### src/rtl/stage_sequencer_pkg.sv
// Shared state encodings for the order-stage sequencer and its neighbours.
package stage_sequencer_pkg;

  typedef enum logic [2:0] {
    ST_STOPPED = 3'd0,
    ST_PRIME   = 3'd1,
    ST_ARMED   = 3'd2,
    ST_STAGE1  = 3'd3,
    ST_STAGE2  = 3'd4
  } state_t;

  function automatic logic is_running(input state_t s);
    return (s == ST_STAGE1) || (s == ST_STAGE2);
  endfunction

endpackage

### src/rtl/stage_sequencer_start_timer.sv
// Loadable down-counter timing the PRIME phase; zero flag decoded from the count register.
module start_timer #(
  parameter int W = 3
) (
  input  logic         clk_i,
  input  logic         rst_i,
  input  logic         load_i,
  input  logic [W-1:0] load_val_i,
  input  logic         dec_i,
  output logic         zero_o
);

  logic [W-1:0] cnt_q;
  logic [W-1:0] cnt_d;

  // Decrement saturates at zero so a late dec cannot wrap the count.
  always_comb begin
    cnt_d = cnt_q;
    if (load_i) begin
      cnt_d = load_val_i;
    end else if (dec_i && (cnt_q != '0)) begin
      cnt_d = cnt_q - 1'b1;
    end
  end

  always_ff @(posedge clk_i) begin
    if (rst_i) begin
      cnt_q <= '0;
    end else begin
      cnt_q <= cnt_d;
    end
  end

  assign zero_o = (cnt_q == '0);

endmodule

### src/rtl/stage_sequencer.sv
// Order-stage sequencer: start/prime/arm, then alternates stage 1 and stage 2 on epsep.
// Optional completed-order counter enabled by macro STAGE_ORDER_COUNT_EN.
module stage_sequencer
  import stage_sequencer_pkg::*;
#(
  parameter int START_DELAY = 4,
  parameter int CNT_W       = 16
) (
  input  logic             clk_i,
  input  logic             rst_i,
  input  logic             start_i,
  input  logic             stop_neg_i,
  input  logic             epsep_i,
  input  logic             stop_order_i,
  output logic             s1_o,
  output logic             s2_o,
  output logic             starter_neg_o,
  output logic             sep2_o,
`ifdef STAGE_ORDER_COUNT_EN
  output logic             running_o,
  output logic [CNT_W-1:0] order_count_o
`else
  output logic             running_o
`endif
);

  localparam int TMR_W = $clog2(START_DELAY + 1);
  localparam logic [TMR_W-1:0] TMR_LOAD = TMR_W'(START_DELAY - 1);

  state_t state_q;
  state_t state_d;
  logic   sep2_q;
  logic   sep2_d;
  logic   tmr_load;
  logic   tmr_dec;
  logic   tmr_zero;

  start_timer #(
    .W(TMR_W)
  ) u_start_timer (
    .clk_i      (clk_i),
    .rst_i      (rst_i),
    .load_i     (tmr_load),
    .load_val_i (TMR_LOAD),
    .dec_i      (tmr_dec),
    .zero_o     (tmr_zero)
  );

  always_ff @(posedge clk_i) begin
    if (rst_i) begin
      state_q <= ST_STOPPED;
      sep2_q  <= 1'b0;
    end else begin
      state_q <= state_d;
      sep2_q  <= sep2_d;
    end
  end

  // A stop request always beats progress, so PRIME aborts without kicking sep2.
  always_comb begin
    state_d  = state_q;
    sep2_d   = 1'b0;
    tmr_load = 1'b0;
    tmr_dec  = 1'b0;
    unique case (state_q)
      ST_STOPPED: begin
        if (start_i) begin
          state_d  = ST_PRIME;
          tmr_load = 1'b1;
        end
      end
      ST_PRIME: begin
        if (!stop_neg_i) begin
          state_d = ST_STOPPED;
        end else if (tmr_zero) begin
          state_d = ST_ARMED;
          sep2_d  = 1'b1;
        end else begin
          tmr_dec = 1'b1;
        end
      end
      ST_ARMED: begin
        if (!stop_neg_i) begin
          state_d = ST_STOPPED;
        end else if (epsep_i) begin
          state_d = ST_STAGE1;
        end
      end
      ST_STAGE1: begin
        if (epsep_i) begin
          state_d = stop_neg_i ? ST_STAGE2 : ST_STOPPED;
        end
      end
      ST_STAGE2: begin
        if (epsep_i) begin
          state_d = (stop_order_i || !stop_neg_i) ? ST_STOPPED : ST_STAGE1;
        end
      end
      default: state_d = ST_STOPPED;
    endcase
  end

  always_comb begin
    s1_o          = (state_q == ST_STAGE1);
    s2_o          = (state_q == ST_STAGE2);
    starter_neg_o = (state_q != ST_STOPPED);
    running_o     = is_running(state_q);
    sep2_o        = sep2_q;
  end

`ifdef STAGE_ORDER_COUNT_EN
  logic [CNT_W-1:0] order_cnt_q;
  logic [CNT_W-1:0] order_cnt_d;

  // Every stage-2 end completes an order, including one that stops the machine.
  always_comb begin
    order_cnt_d = order_cnt_q;
    if ((state_q == ST_STAGE2) && epsep_i) begin
      order_cnt_d = order_cnt_q + 1'b1;
    end
  end

  always_ff @(posedge clk_i) begin
    if (rst_i) begin
      order_cnt_q <= '0;
    end else begin
      order_cnt_q <= order_cnt_d;
    end
  end

  assign order_count_o = order_cnt_q;
`endif

endmodule

### config.mk
export PLATFORM = ihp-sg13g2
export DESIGN_NAME = stage_sequencer
export DESIGN_NICKNAME = d
export VERILOG_FILES = /design/src/rtl/stage_sequencer_pkg.sv /design/src/rtl/stage_sequencer_start_timer.sv /design/src/rtl/stage_sequencer.sv
export SDC_FILE = /design/constraint.sdc
export NUM_CORES = 1
export LEC_CHECK = 0
export BUFFER_PORTS_ARGS = -buffer_cell sg13g2_buf_2
export CAP_MARGIN = 5
export CORE_AREA = 20 20 83 86
export DETAILED_ROUTE_END_ITERATION = 6
export DIE_AREA = 0 0 103 106
export HOLD_SLACK_MARGIN = 0.05
export SLEW_MARGIN = 25
export SYNTH_ARGS = -nofsm -noshare
export SYNTH_HDL_FRONTEND = slang
export SYNTH_HIERARCHICAL = 1
export SYNTH_SLANG_ARGS = --single-unit
### constraint.sdc
create_clock -name clk_i -period 2.55 [get_ports clk_i]
set_input_delay 0.255 -clock clk_i [delete_from_list [all_inputs] [get_ports clk_i]]
set_output_delay 0.255 -clock clk_i [all_outputs]
set_load 0.1 [all_outputs]
==> impl_metrics.yaml <==
logic_synthesis:
  synth_seq_area_share: 0.380
  ys_types: 25
  synth_area_leaders: "dfrbpq_1 (38%), a21oi_1 (8.0%), nand2b_1 (5.0%), nor2b_1 (5.0%), o21ai_1 (5.0%)"
  synth_cells: 63
  yosys-top-cells-count: "a21oi_1 (8), dfrbpq_1 (7), inv_1 (6)"
  yosysTopAreaCellShare: 0.380
  synth_seq_cells: 7
  yosys.area.top_type: "dfrbpq_1"
  synth_area_per_cell_um2: 14.3
  yosysMostFrequentCell: "a21oi_1"
  syn_area_um2: 904
  yosysWarningCount: 4
  synthFlopType: "dfrbpq_1"
timing:
  tightestPinTransition_ns: 0.247
  final-setup-viol-count: 0
  min_period_over_period: 0.505
  tns_ns: 0
  relSlewSlack: 0.901
  hold_viol: 0
  fmax_mhz: 776
  grt_setup_unrepaired: "false"
  finalMaxSlewViolations: 0
  finalCriticalPeriod_ns: 1.29
  drv_fanout: 0
  clock_skew_ns: 0.00295
  whs_ns: 0.329
clocking:
  cts_hold_buf: 0
  cts_root_buf: "buf_2"
  clock_latency_ns: 0.15
  clock_path_buffers: 2
  post-cts-setup-buffer-count: 0
  cts_resized: 0
  tritoncts: "built"
  htreeDepth: 1
  cts_sinks: 7
  numCtsBuffers: 3
  cts.clk_slew.worst_paths_ns: 0.05
final_layout:
  drive_gt1_frac: 0.244
  seqCellArea_um2: 343
  final_area_um2: 1080
  area_growth_pct: 19.1
  filler_cell_count: 268
  multi_input_area_um2: 483
  nets: 93
  antennaDiodeCount: 0
  stdcell_count: 86
die:
  coreArea_um2: 3770
  nWellTaps: 0
  die_h_um: 106
  design.die.area_um2: 10900
  initial_core_util: 0.239
  ioPinCount: 11
  die_w_um: 103
  rows: 16
detailed_routing:
  wl_mm: 1.60
  dr_total_vias: 439
  dr_wl_metal4_um: 13
  wl_metal3_um: 565
  drc: 0
  wl_per_cell_um: 18.6
  dr.first_iter.drc_count: 20
  dr.pass1.iters: 4
  drtAntennaViolNets: 0
  route.layer.metal2.wl_mm: 1.02
  viasPerCell: 5.10
placed_design:
  io_buffers: 10
  dp_hpwl_mm: 1.33
  placed_cells: 82
  placed_cell_area_um2: 1040
  place.gp.congestion: 0.453
worst_setup_path:
  cp-end-kind: "output pin"
  reg2reg_depth: 6
  reg2reg_slack_ns: 1.46
  critPathKind: "register to output pin"
  cp.required_ns: 2.30
  cp-start-kind: "register"
  path_max_fanout: 8
  r2r-end: "u_start_timer/cnt_q[0]"
  cp.arrival_ns: 1.03
  reg2reg_from: "state_q[1]"
power:
  p_per_area_nw_per_um2: 339
  power_mw: 0.365
  ir_drop_uv: 1780
  p_leak_nw: 171
grt:
  track_usage: 0.0236
  antenna_found_initial: 0
  overflow: 0
  grt_pass1_vias: 473
  grt_max_degree: 9
  grt_pass1_wl_mm: 2.81
worst_hold_path:
  min_to: "state_q[2]"
  holdPathStages: 3
  min_from: "epsep_i"
  hold_path.class: "input port to register"
run:
  cap_viol_max_count: 0
outcome:
  status: "finished clean"
[cells in the final DEF (no fill, tap or decap)]
master	instances
mux2_1	2
or2_2	1
nand2b_1	5
inv_1	7
nand2_1	2
dfrbpq_1	7
buf_1	3
tielo	1
o21ai_1	5
a21oi_2	1
or3_1	1
nand4_1	1
nor2b_1	5
nand2_2	1
nor3_1	1
buf_2	13
nor2_1	2
nor3_2	1
nand2b_2	2
nor4_1	2
and2_1	1
or2_1	1
tiehi	9
a221oi_1	2
nor2b_2	2
a21oi_1	8
[stage by stage]
stage	setup slack, ns	utilization
floorplan	1.10	-
global placement	1.42	0.276
detailed placement	1.38	0.276
CTS	1.25	0.285
global route	1.14	0.285
finish	1.26	0.285
[flip-flops by register name (all words and copies together), names as in the netlist]
name,flops
state_q,3
u_start_timer/cnt_q,3
sep2_o,1
[worst max-delay path, cell delays in order, from the launching register on]
cell and delay, ns:
dfrbpq_1 0.19, buf_1 0.15, nor2b_2 0.16, and2_1 0.11
nand2b_1 0.07, buf_2 0.21
[kinds of logic (layout without fill, tap and decap cells)]
logic type / after synthesis / count (layout) / synth area share
flip-flops: 7 / 7 / 0.380
multiplexers: 2 / 2 / 0.0402
other: 3 / 10 / 0.0241
buffers and inverters: 7 / 23 / 0.0622
AO/OA/AOI/OAI: 16 / 16 / 0.179
AND/OR/NAND/NOR: 28 / 28 / 0.315
[worst max path at each step]
stage	startpoint	end	slack (ns)	cells after the start
global route	state_q[1]	running_o	1.14	5
CTS	state_q[1]	running_o	1.25	5
floorplan	state_q[1]	u_start_timer/cnt_q[1]	1.10	5
global placement	stop_neg_i	u_start_timer/cnt_q[0]	1.42	6
detailed placement	stop_neg_i	u_start_timer/cnt_q[0]	1.38	6
finish	state_q[1]	running_o	1.26	5
[routing by layer]
layer   part of all wire  up-vias  track usage
Metal1                 -      252            -
Metal2              0.64      183       0.0676
Metal3              0.35        4       0.0323
Metal4            0.0081        0            0
Metal5                 0        -            0
[area by class of cell]
cell class,instances,share of cell area
sequential,7,0.319
tie,10,0.0675
timing repair buffer,13,0.105
clock inverter,1,0.00506
inverter,6,0.0304
multi-input combinational,46,0.449
clock buffer,3,0.0253
[report_power, final]
part / switching, mW / internal, mW
combinational: 0.0820 / 0.0489
sequential: 0.0120 / 0.173
clock: 0.0239 / 0.0244
total: 0.118 / 0.247
(Power assumes the default switching activity.)
